[src/rtl/instr_fetch_unit.sv]
// Instruction fetch unit: IDLE/WAIT/HOLD fetch FSM with redirect support.
// Define FETCH_ALIGN_CHECK_EN to trap misaligned redirects in align_fault.
module instr_fetch_unit #(
  parameter int             PC_W     = 10,
  parameter logic [PC_W-1:0] RESET_PC = '0
) (
  input  logic            clk,
  input  logic            reset,
  input  logic            fetch_req,
  input  logic            redirect_valid,
  input  logic [PC_W-1:0] redirect_pc,
  output logic            imem_en,
  output logic [PC_W-1:0] imem_addr,
  input  logic [31:0]     imem_rdata,
  output logic            instr_valid,
  output logic [31:0]     instr,
  output logic [PC_W-1:0] instr_pc,
  output logic [PC_W-1:0] pc_plus4,
  input  logic            instr_ack,
  output logic            align_fault
);

  typedef enum logic [1:0] {
    IDLE,
    WAIT,
    HOLD
  } state_t;

  localparam logic [PC_W-1:0] ALIGN_MASK = ~PC_W'(3);
  localparam logic [PC_W-1:0] PC_RST = RESET_PC & ALIGN_MASK;
  localparam logic [PC_W-1:0] STEP = PC_W'(4);

  state_t          state;
  logic [PC_W-1:0] pc;
  logic            fault;

  assign imem_addr = pc;

`ifdef FETCH_ALIGN_CHECK_EN
  logic fault_q;
  logic redir_bad;

  assign redir_bad = |redirect_pc[1:0];
  assign fault = fault_q;
  assign align_fault = fault_q;

  always_ff @(posedge clk) begin
    if (reset) begin
      fault_q <= 1'b0;
    end else if (redirect_valid && redir_bad) begin
      fault_q <= 1'b1;
    end
  end
`else
  assign fault = 1'b0;
  assign align_fault = 1'b0;
`endif

  // WAIT spans two cycles: the strobe cycle (imem_en=1), then capture.
  always_ff @(posedge clk) begin
    if (reset) begin
      state       <= IDLE;
      pc          <= PC_RST;
      imem_en     <= 1'b0;
      instr_valid <= 1'b0;
      instr       <= '0;
      instr_pc    <= '0;
      pc_plus4    <= '0;
    end else if (redirect_valid) begin
      state       <= IDLE;
      imem_en     <= 1'b0;
      instr_valid <= 1'b0;
`ifdef FETCH_ALIGN_CHECK_EN
      if (!redir_bad) begin
        pc <= redirect_pc;
      end
`else
      pc <= redirect_pc & ALIGN_MASK;
`endif
    end else begin
      unique case (state)
        IDLE: begin
          if (fetch_req && !fault) begin
            imem_en <= 1'b1;
            state   <= WAIT;
          end
        end
        WAIT: begin
          if (imem_en) begin
            imem_en <= 1'b0;
          end else begin
            instr       <= imem_rdata;
            instr_pc    <= pc;
            pc_plus4    <= pc + STEP;
            pc          <= pc + STEP;
            instr_valid <= 1'b1;
            state       <= HOLD;
          end
        end
        HOLD: begin
          if (instr_ack) begin
            instr_valid <= 1'b0;
            state       <= IDLE;
          end
        end
        default: begin
          state <= IDLE;
        end
      endcase
    end
  end

endmodule

[config.mk]
export PLATFORM = asap7
export DESIGN_NAME = instr_fetch_unit
export DESIGN_NICKNAME = d
export VERILOG_FILES = /design/src/rtl/instr_fetch_unit.sv
export SDC_FILE = /design/constraint.sdc
export NUM_CORES = 1
export LEC_CHECK = 0
export ABC_AREA = 1
export BUFFER_PORTS_ARGS = -buffer_cell BUFx4_ASAP7_75t_R
export CORE_MARGIN = 0.75
export CORE_UTILIZATION = 42
export CORNER = TC
export DETAILED_ROUTE_END_ITERATION = 8
export HOLD_SLACK_MARGIN = 12.0
export PLACE_DENSITY = 0.69
export RECOVER_POWER = 25
export SKIP_CTS_REPAIR_TIMING = 1
export SYNTH_ARGS = -nofsm -noshare
export SYNTH_HDL_FRONTEND = slang
export SYNTH_SLANG_ARGS = --single-unit
[constraint.sdc]
# times in ps, capacitances in fF
create_clock -name clk -period 230 [get_ports clk]
set_clock_uncertainty 10 [all_clocks]
set_input_delay 46 -clock clk [delete_from_list [all_inputs] [get_ports clk]]
set_output_delay 46 -clock clk [all_outputs]
set_load 2 [all_outputs]
==> results.py, run 1 <==
metrics = {
    "outcome": {
        "status": "finished with violations",
        "violations": "negative setup slack",
    },
    "worst_setup_path": {
        "timing.rr.end": "instr[17]",
        "startpoint_type": "flip-flop",
        "startpoint": "state[1]",
        "critPathMaxFanout": 8,
        "r2r-start": "state[1]",
        "critPathRequiredTime_ps": 267,
        "crit_arrival_ps": 272,
        "ff2ff_setup_slack_ps": -5,
        "crit_type": "reg -> reg",
        "rr_worst_depth": 7,
        "crit_path_end": "instr[17]",
        "cp-end-kind": "flip-flop",
    },
    "timing": {
        "finalCritPeriodShare_pct": 102,
        "slew_viol_final": 0,
        "worst_slack_ps": -5.29,
        "fmax_ghz": 4.25,
        "slew_headroom_pct": 79.7,
        "hold_violations": 0,
        "worst_slew_pin_slew_ps": 65.0,
        "tns_ps": -62.7,
        "min_period_ps": 235,
        "setup_viol": 19,
        "rsz0062_at_grt": "yes",
    },
    "global_route": {
        "grt_pass1_vias": 2921,
        "grt_max_degree": 35,
        "grt_pass1_wl_mm": 1.24,
        "grt_overflow": 0,
        "track_usage_pct": 7.09,
    },
    "die": {
        "pin_count": 112,
        "fp.dieH_um": 11.4,
        "die_x_um": 11.4,
        "die_area_um2": 131,
        "row_count": 36,
        "core_um2": 96.1,
        "start_util_pct": 43.1,
    },
    "power": {
        "share_seq_of_total_power_pct": 46.1,
        "p_sw_uw": 190,
        "internal_power_uw": 530,
        "pwr-share-comb_pct": 21.6,
        "power_density_nw_per_um2": 11100,
        "peakVddDrop_v": 0.00390,
        "leakage_uw": 0.0711,
        "swShare_pct": 26.4,
        "finalPower_uw": 720,
        "p_clk_share_pct": 32.2,
    },
    "yosys": {
        "syn_inst": 318,
        "syn_avg_cell_area_um2": 0.130,
        "netlist_area_um2": 41.4,
        "yosysWarnings": 1,
        "synth-seq-area-share_pct": 42.3,
        "synth-seq-cells": 60,
        "yosysUniqueCellTypes": 25,
    },
    "placed_design": {
        "dp_hpwl_um": 577,
        "io_buffers": 102,
        "pre_cts_slack_ps": -4.35,
        "gp_congestion": 0.505,
    },
    "layout": {
        "fillers": 494,
        "drive_gt1_share_pct": 51.4,
        "fin_util_pct": 67.6,
        "insertedDiodeCount": 0,
        "layout.area.seq_um2": 17.5,
        "syn_to_final_growth_pct": 57.0,
        "multi_input_area_um2": 18.7,
        "final_net_count": 572,
    },
    "drt": {
        "viasPerCell": 5.48,
        "wl_per_cell_um": 1.49,
        "dr.pass1.iters": 2,
        "drtIter0Drc": 37,
        "routed_wl_um": 893,
        "vias": 3294,
        "ant_nets": 0,
        "route.detailed.drc": 0,
    },
    "cts": {
        "h-tree-depth": 3,
        "clockRootBuffer": "BUFx2",
        "cts_buffers": 9,
        "cts_tree": "done",
        "cts.clk_slew.worst_paths_ps": 31,
        "cts_buffer_depth": 2,
        "clock_sink_count": 60,
        "clock_latency_ps": 62,
    },
    "flow_run": {
        "drv_cap": 0,
    },
    "hold_path": {
        "hp-class": "in -> reg",
    },
}
## how the worst min path moves through the flow
stage / depth (start not counted) / startpoint / slack (ps) / endpoint
6_report: 4 / redirect_pc[2] / 15 / imem_addr[2]
5_1_grt: 4 / redirect_pc[2] / 12 / imem_addr[2]
4_1_cts: 3 / imem_rdata[29] / -5 / instr[29]
3_5_place_dp: 1 / instr[11] / 43 / instr[11]
3_3_place_gp: 1 / instr[10] / 43 / instr[10]
2_1_floorplan: 1 / instr[21] / 41 / instr[21]
## per-layer routing
layer  global-route usage [%]  routed length [µm]  up-vias
M1                          -                   -     1390
M5                       3.18                  38        0
M3                       13.8                 458      174
M7                          0                   0        -
M4                       2.71                  79       56
M6                          0                   0        0
M2                       15.2                 318     1674
## power by group through the flow
stage	logic [µW]	registers, µW	clock network (µW)
global route	163	333	245
CTS	117	333	235
floorplan	70.6	346	0
finish	156	332	232
global placement	115	346	0
detailed placement	116	347	0
## state kept, by name, summed over array words and instances (netlist names)
register     cells
instr_valid      1
instr           32
state            2
pc_plus4         8
instr_pc         8
imem_en          1
imem_addr        8
## placed cells by master, fill, tap and decap left out, types with 7 or more instances in the layout
cell and n:
OAI21x1 36, INVx1 54, AOI21x1 60, BUFx4f 8, DFFHQNx1 58, TIELOx1 7
BUFx6f 12, BUFx3 48, AO21x1 10, NAND2x1 20, NOR2x1 8, INVx2 10
BUFx2 58, BUFx4 93
## Yosys cell counts
master | number | share of area (%)
INVx1 | 64 | 6.8
BUFx2 | 10 | 1.8
XOR2x2 | 3 | 1.2
NOR2x2 | 1 | 0.35
TIELOx1 | 1 | 0.11
OA21x2 | 6 | 1.5
AND3x1 | 1 | 0.21
AO21x1 | 10 | 2.1
BUFx3 | 5 | 1.1
NAND3x1 | 1 | 0.39
BUFx4f | 1 | 0.28
INVx2 | 2 | 0.28
INVx3 | 1 | 0.18
NOR3x1 | 2 | 0.78
NAND3x2 | 1 | 0.70
NAND2x2 | 1 | 0.35
BUFx6f | 8 | 2.8
NOR2x1 | 9 | 1.9
OAI21x1 | 36 | 10
DFFHQNx1 | 60 | 42
OA211x2 | 2 | 0.56
BUFx8 | 2 | 0.85
NAND2x1 | 25 | 5.3
AOI21x1 | 60 | 17
AND2x2 | 6 | 1.3
## through the flow
step,area [µm²],instances,hold WS [ps]
after detailed placement,53.7,493,43.0
after global routing,65.0,601,11.8
final,65.0,601,14.8
after floorplan,41.6,324,41.3
after CTS,55.3,508,-4.53
after global placement,53.7,493,42.6
## worst max-delay path, stage by stage (launching register included)
cell and delay (ps):
DFFHQNx1 62, INVx2 17, NOR2x2 20, NAND3x2 24
BUFx6f 27, BUFx10 28, OAI21x1 12, AOI21x1 16
## layout make-up
type                    instances  area share, %
clock inverters                 2          0.224
multi-input cells             165           28.8
flip-flops and latches         60           27.0
inverters                      67           4.94
repair buffers                215           33.0
clock buffers                  13           2.36
well taps                      72           3.23
tie cells                       7          0.471
## cells by family after synthesis
family / count (synthesis) / synth area share, %
simple gates: 47 / 11.2
other cells: 1 / 0.106
xor+xnor: 3 / 1.16
compound gates: 114 / 31.2
buf+inv: 93 / 14.0
flops: 60 / 42.3
(Power assumes the default switching activity.)
==> inputs of run 2 (changes only) <==
ABC_AREA = unset   (was 1)
PLACE_DENSITY = 0.7   (was 0.69)
==> run 2 against run 1 <==
The run still ends with negative setup slack unresolved. Synthesized cell count fell by 3.1%. Global-route usage rose by 1.3 points. Register-to-register slack got worse by 10 ps. Maximum frequency fell by 4.2%. Critical path type unchanged.
==> results.py, run 2 <==
metrics = {
    "cts": {
        "clock_latency_ps": 61,
        "cts_tree": "done",
        "clock_sink_count": 60,
        "h-tree-depth": 3,
        "cts_buffers": 9,
        "cts.clk_slew.worst_paths_ps": 31,
        "clockRootBuffer": "BUFx2",
        "cts_buffer_depth": 2,
    },
    "timing": {
        "finalCritPeriodShare_pct": 107,
        "fmax_ghz": 4.07,
        "hold_ws_ps": 21.8,
        "worst_slew_pin_slew_ps": 53.2,
        "rsz0062_at_grt": "yes",
        "slew_headroom_pct": 83.4,
        "slew_viol_final": 0,
        "hold_violations": 0,
        "setup_viol": 48,
        "min_period_ps": 246,
        "worst_slack_ps": -15.6,
    },
    "drt": {
        "drtIter0Drc": 75,
        "vias": 3303,
        "routed_wl_um": 899,
        "wl_m3_um": 413,
        "dr_wl_m4_um": 91,
        "route.detailed.drc": 0,
        "ant_nets": 0,
        "viasPerCell": 6.12,
        "wl_per_cell_um": 1.66,
        "dr.pass1.iters": 2,
        "wl_m2_um": 348,
    },
    "die": {
        "row_count": 35,
        "core_um2": 89.8,
        "pin_count": 112,
        "die_area_um2": 122,
        "start_util_pct": 42.7,
        "fp.dieH_um": 11.1,
        "die_x_um": 11.1,
    },
    "worst_setup_path": {
        "startpoint_type": "flip-flop",
        "critPathRequiredTime_ps": 277,
        "crit_arrival_ps": 292,
        "startpoint": "state[1]",
        "crit_path_end": "instr[25]",
        "cp-end-kind": "flip-flop",
        "timing.rr.end": "instr[25]",
        "r2r-start": "state[1]",
        "ff2ff_setup_slack_ps": -16,
        "crit_type": "reg -> reg",
        "rr_worst_depth": 5,
        "critPathMaxFanout": 9,
    },
    "yosys": {
        "synth_top_area_cell": "DFFHQNx1",
        "synth_top_area_share_pct": 45.6,
        "synth-seq-area-share_pct": 45.6,
        "syn_avg_cell_area_um2": 0.125,
        "syn_inst": 308,
        "ys.flop_type": "DFFHQNx1",
        "yosysWarnings": 1,
        "synthArstFlopShare_pct": 0,
        "synth_most_common_cell": "INVx1",
        "yosysUniqueCellTypes": 28,
        "synthTopCellsByCount": "62 x INVx1, 60 x DFFHQNx1, 43 x OA211x2",
        "yosys-top-cells-area": "DFFHQNx1 46%, OA211x2 13%, OR2x2 8.0%",
        "synth-seq-cells": 60,
        "netlist_area_um2": 38.4,
    },
    "layout": {
        "final_area_um2": 57.5,
        "final_cell_mix": "93 x BUFx4, 59 x DFFHQNx1, 54 x INVx1",
        "syn_to_final_growth_pct": 50.0,
        "layout.area.seq_um2": 17.5,
        "fillers": 498,
        "largest_reg_flops": 32,
        "largest_register": "instr",
        "fin_util_pct": 64.1,
        "final_net_count": 512,
        "insertedDiodeCount": 0,
        "mostFrequentLayoutCell": "BUFx4",
        "drive_gt1_share_pct": 60.4,
        "multi_input_area_um2": 16.1,
    },
    "power": {
        "share_seq_of_total_power_pct": 46.4,
        "peakVddDrop_v": 0.00567,
        "swShare_pct": 23.9,
        "power_density_nw_per_um2": 12200,
        "leakage_uw": 0.0666,
        "p_clk_share_pct": 36.0,
        "pwr-share-comb_pct": 17.6,
        "p_sw_uw": 168,
        "finalPower_uw": 704,
        "internal_power_uw": 536,
    },
    "global_route": {
        "grt_overflow": 0,
        "grt_pass1_vias": 2967,
        "grt_max_degree": 34,
        "grt_pass1_wl_mm": 1.33,
        "track_usage_pct": 8.42,
    },
    "flow_run": {
        "drv_cap": 0,
    },
    "hold_path": {
        "hp-class": "in -> reg",
    },
    "outcome": {
        "status": "finished with violations",
        "violations": "negative setup slack",
    },
    "placed_design": {
        "gp_congestion": 0.514,
        "dp_hpwl_um": 616,
        "post_dp_cell_area_um2": 51.7,
        "pre_cts_slack_ps": -7.88,
        "io_buffers": 102,
    },
}
[run 2: cell types whose count changed after synthesis, moves of 6 or more]
cell     change
OR2x2       +35
NAND2x1     -11
AO32x1       +7
OR3x1       +12
AND3x1       +6
OA211x2     +41
BUFx6f       -7
BUFx2        +9
OAI21x1     -35
AOI21x1     -57
[run 2: logic make-up (layout without fill, tap and decap cells)]
group | after synthesis | after routing | share of synthesized area, %
and+or+nand+nor | 93 | 94 | 21.7
buffers and inverters | 89 | 244 | 12.6
AOI/OAI and AO/OA | 64 | 64 | 19.6
DFF | 60 | 60 | 45.6
other | 1 | 7 | 0.114
xor gates and xnor gates | 1 | 1 | 0.418
[run 2: how the worst min path moves through the flow]
stage / start / cells after the start / to / slack, ps
3_3_place_gp: pc_plus4[2] / 3 / pc_plus4[2] / 59
3_5_place_dp: pc_plus4[2] / 3 / pc_plus4[2] / 59
2_1_floorplan: redirect_pc[8] / 1 / imem_addr[8] / 43
5_1_grt: redirect_pc[5] / 4 / imem_addr[5] / 17
6_report: instr_ack / 4 / state[1] / 22
4_1_cts: redirect_pc[8] / 2 / imem_addr[8] / -4
[run 2: metrics by stage]
| stage | std cells | setup TNS [ps] |
|---|---|---|
| after floorplan | 314 | -508 |
| after global placement | 488 | -256 |
| after detailed placement | 488 | -248 |
| after CTS | 504 | -307 |
| after global routing | 540 | -704 |
| final | 540 | -488 |
[run 2: critical path: stages, from the launching register on]
cell      delay [ps]
DFFHQNx1          62
INVx2             11
OR4x2             65
BUFx6f            31
OR2x2             23
OA211x2           34
[run 2: area by class of cell]
| cell class | count | share of cell area [%] |
|---|---|---|
| sequential | 60 | 30.4 |
| tap | 70 | 3.55 |
| timing repair buffer | 164 | 28.9 |
| clock inverter | 1 | 0.127 |
| inverter | 64 | 5.24 |
| clock buffer | 15 | 3.14 |
| tie | 7 | 0.532 |
| multi-input combinational | 159 | 28.0 |
[run 2: power by group through the flow]
stage,Combinational (µW),Sequential [µW],Clock [µW]
3_3_place_gp,104,341,0
4_1_cts,105,327,255
6_report,124,327,253
2_1_floorplan,56.2,342,0
3_5_place_dp,105,341,0
5_1_grt,129,327,267
[run 2: per-layer routing]
layer	GRT usage, %	up-vias	share of wire [%]
M7	0	-	0
M6	0	0	0
M5	4.07	0	5.1
M4	3.36	69	10
M3	15.2	225	46
M2	19.0	1695	39
M1	-	1314	-
==> inputs of run 3 (changes only) <==
TNS_END_PERCENT = 5   (was unset)
==> run 3 against run 2 <==
The run still ends with negative setup slack unresolved. Sequential share of layout area rose by 1.4 points. Worst hold slack got worse by 5.9 ps. Final cell count fell by 4.3%. Via count fell by 4.4%. Maximum frequency rose by 0.14%. Utilization fell by 2.8 points. First-iteration DRC count fell by 17%. Global-route usage rose by 0.055 points. Power fell by 7.9%. Critical path type is now reg -> out. Critical endpoint is now imem_addr[2]. Largest power group unchanged.
==> results.py, run 3 (same netlist as run 2, synthesis figures left out) <==
metrics = {
    "outcome": {
        "status": "finished with violations",
        "violations": "negative setup slack",
    },
    "timing": {
        "slew_viol_final": 0,
        "min_period_ps": 245,
        "setup_viol": 40,
        "slew_headroom_pct": 77.6,
        "worst_slack_ps": -15.2,
        "rsz0062_at_grt": "yes",
        "fmax_ghz": 4.08,
        "hold_violations": 0,
        "hold_ws_ps": 16.0,
        "tns_ps": -196,
        "worst_slew_pin_slew_ps": 71.7,
        "finalCritPeriodShare_pct": 107,
    },
    "cts": {
        "clock_sink_count": 60,
        "cts_buffer_depth": 2,
        "cts.clk_slew.worst_paths_ps": 30,
        "h-tree-depth": 3,
        "cts_buffers": 9,
        "clockRootBuffer": "BUFx2",
        "cts_tree": "done",
        "clock_latency_ps": 61,
    },
    "power": {
        "power_density_nw_per_um2": 11800,
        "peakVddDrop_v": 0.00361,
        "leakage_uw": 0.0620,
    },
    "layout": {
        "final_area_um2": 55.1,
        "syn_to_final_growth_pct": 43.5,
        "final_net_count": 490,
        "insertedDiodeCount": 0,
        "largest_register": "instr",
        "mostFrequentLayoutCell": "BUFx4",
        "final_cell_mix": "94 x BUFx4, 59 x DFFHQNx1, 55 x INVx1",
        "fillers": 524,
        "drive_gt1_share_pct": 58.2,
        "largest_reg_flops": 32,
    },
    "die": {
        "core_um2": 89.8,
        "start_util_pct": 42.7,
        "die_area_um2": 122,
        "pin_count": 112,
        "fp.dieH_um": 11.1,
        "die_x_um": 11.1,
        "row_count": 35,
    },
    "global_route": {
        "track_usage_pct": 8.47,
        "grt_pass1_vias": 2981,
        "grt_overflow": 0,
        "grt_max_degree": 27,
        "grt_pass1_wl_mm": 1.34,
    },
    "worst_setup_path": {
        "timing.rr.end": "imem_addr[8]",
        "slowest_stage": "DFFHQNx1",
        "ff2ff_setup_slack_ps": -12,
        "path_delay_family": "buffers and inverters",
        "r2r-start": "imem_addr[3]",
        "cp-end-kind": "output pin",
        "critPathBufInv": 4,
        "crit_top_cell": "BUFx6f",
        "critPathRequiredTime_ps": 174,
        "crit_arrival_ps": 189,
        "critPathMaxFanout": 6,
        "path_cells": "BUFx3, BUFx6f, INVx4, BUFx6f",
        "startpoint_type": "flip-flop",
        "rr_worst_depth": 5,
        "crit_type": "reg -> out",
        "critical-path-max-stage-delay_ps": 58,
    },
    "hold_path": {
        "min-delay-start": "redirect_pc[7]",
        "hp-class": "in -> reg",
        "whs_path_depth": 3,
        "min_to": "imem_addr[7]",
    },
    "flow_run": {
        "drv_cap": 0,
    },
    "drt": {
        "ant_nets": 0,
        "vias": 3157,
        "viasPerCell": 6.11,
        "routed_wl_um": 838,
        "dr_wl_m4_um": 92,
        "wl_m2_um": 343,
        "wl_m3_um": 357,
        "wl_per_cell_um": 1.62,
        "dr.pass1.iters": 2,
        "drtIter0Drc": 62,
        "route.detailed.drc": 0,
    },
    "placed_design": {
        "post_dp_cell_area_um2": 51.8,
        "gp_congestion": 0.517,
        "pre_cts_slack_ps": -5.82,
        "io_buffers": 102,
        "dp_hpwl_um": 614,
    },
}
-- run 3: worst max path at each step --
stage	start	to	slack, ps	depth (start not counted)
final	imem_addr[2]	imem_addr[2]	-15	4
after global routing	imem_addr[2]	imem_addr[2]	-25	4
after CTS	imem_addr[2]	imem_addr[2]	-37	4
after detailed placement	redirect_valid	instr[27]	-6	5
after global placement	redirect_valid	instr[28]	-5	5
after floorplan	state[1]	instr[29]	-15	5
-- run 3: worst reg2reg max path, stage delays in order (launching register included) --
cell and delay (ps):
DFFHQNx1 57, BUFx3 22, OR5x1 57, OR2x2 37
OR3x1 28, AO32x1 29
-- run 3: final cells by class --
cell class	instances	area, µm²	area share (%)
flip-flops and latches	60	17.5	31.8
multi-input cells	158	16.1	29.2
repair buffers	143	14.7	26.7
inverters	64	3.00	5.46
well taps	70	2.04	3.71
clock buffers	15	1.44	2.62
tie cells	7	0.306	0.556
-- run 3: stage by stage --
step | cells | util (%) | total power, µW
floorplan | 314 | - | 397
global placement | 489 | 57.7 | 445
detailed placement | 489 | 57.7 | 446
CTS | 504 | 59.3 | 642
global route | 517 | 61.3 | 667
finish | 517 | 61.3 | 648
-- run 3: per-layer routing --
| metal | track usage [%] | share of wire [%] | vias up |
|---|---|---|---|
| M1 | - | - | 1266 |
| M2 | 19.4 | 41 | 1616 |
| M3 | 14.9 | 43 | 207 |
| M4 | 3.49 | 11 | 68 |
| M5 | 4.17 | 5.3 | 0 |
| M6 | 0 | 0 | 0 |
| M7 | 0 | 0 | - |
-- run 3: power breakdown --
| group | switching (µW) | leakage (µW) | internal [µW] |
|---|---|---|---|
| registers | 5.53 | 0.0133 | 322 |
| logic | 46.7 | 0.0471 | 67.6 |
| clock network | 107 | 0.00164 | 99.3 |
| total | 159 | 0.0620 | 489 |
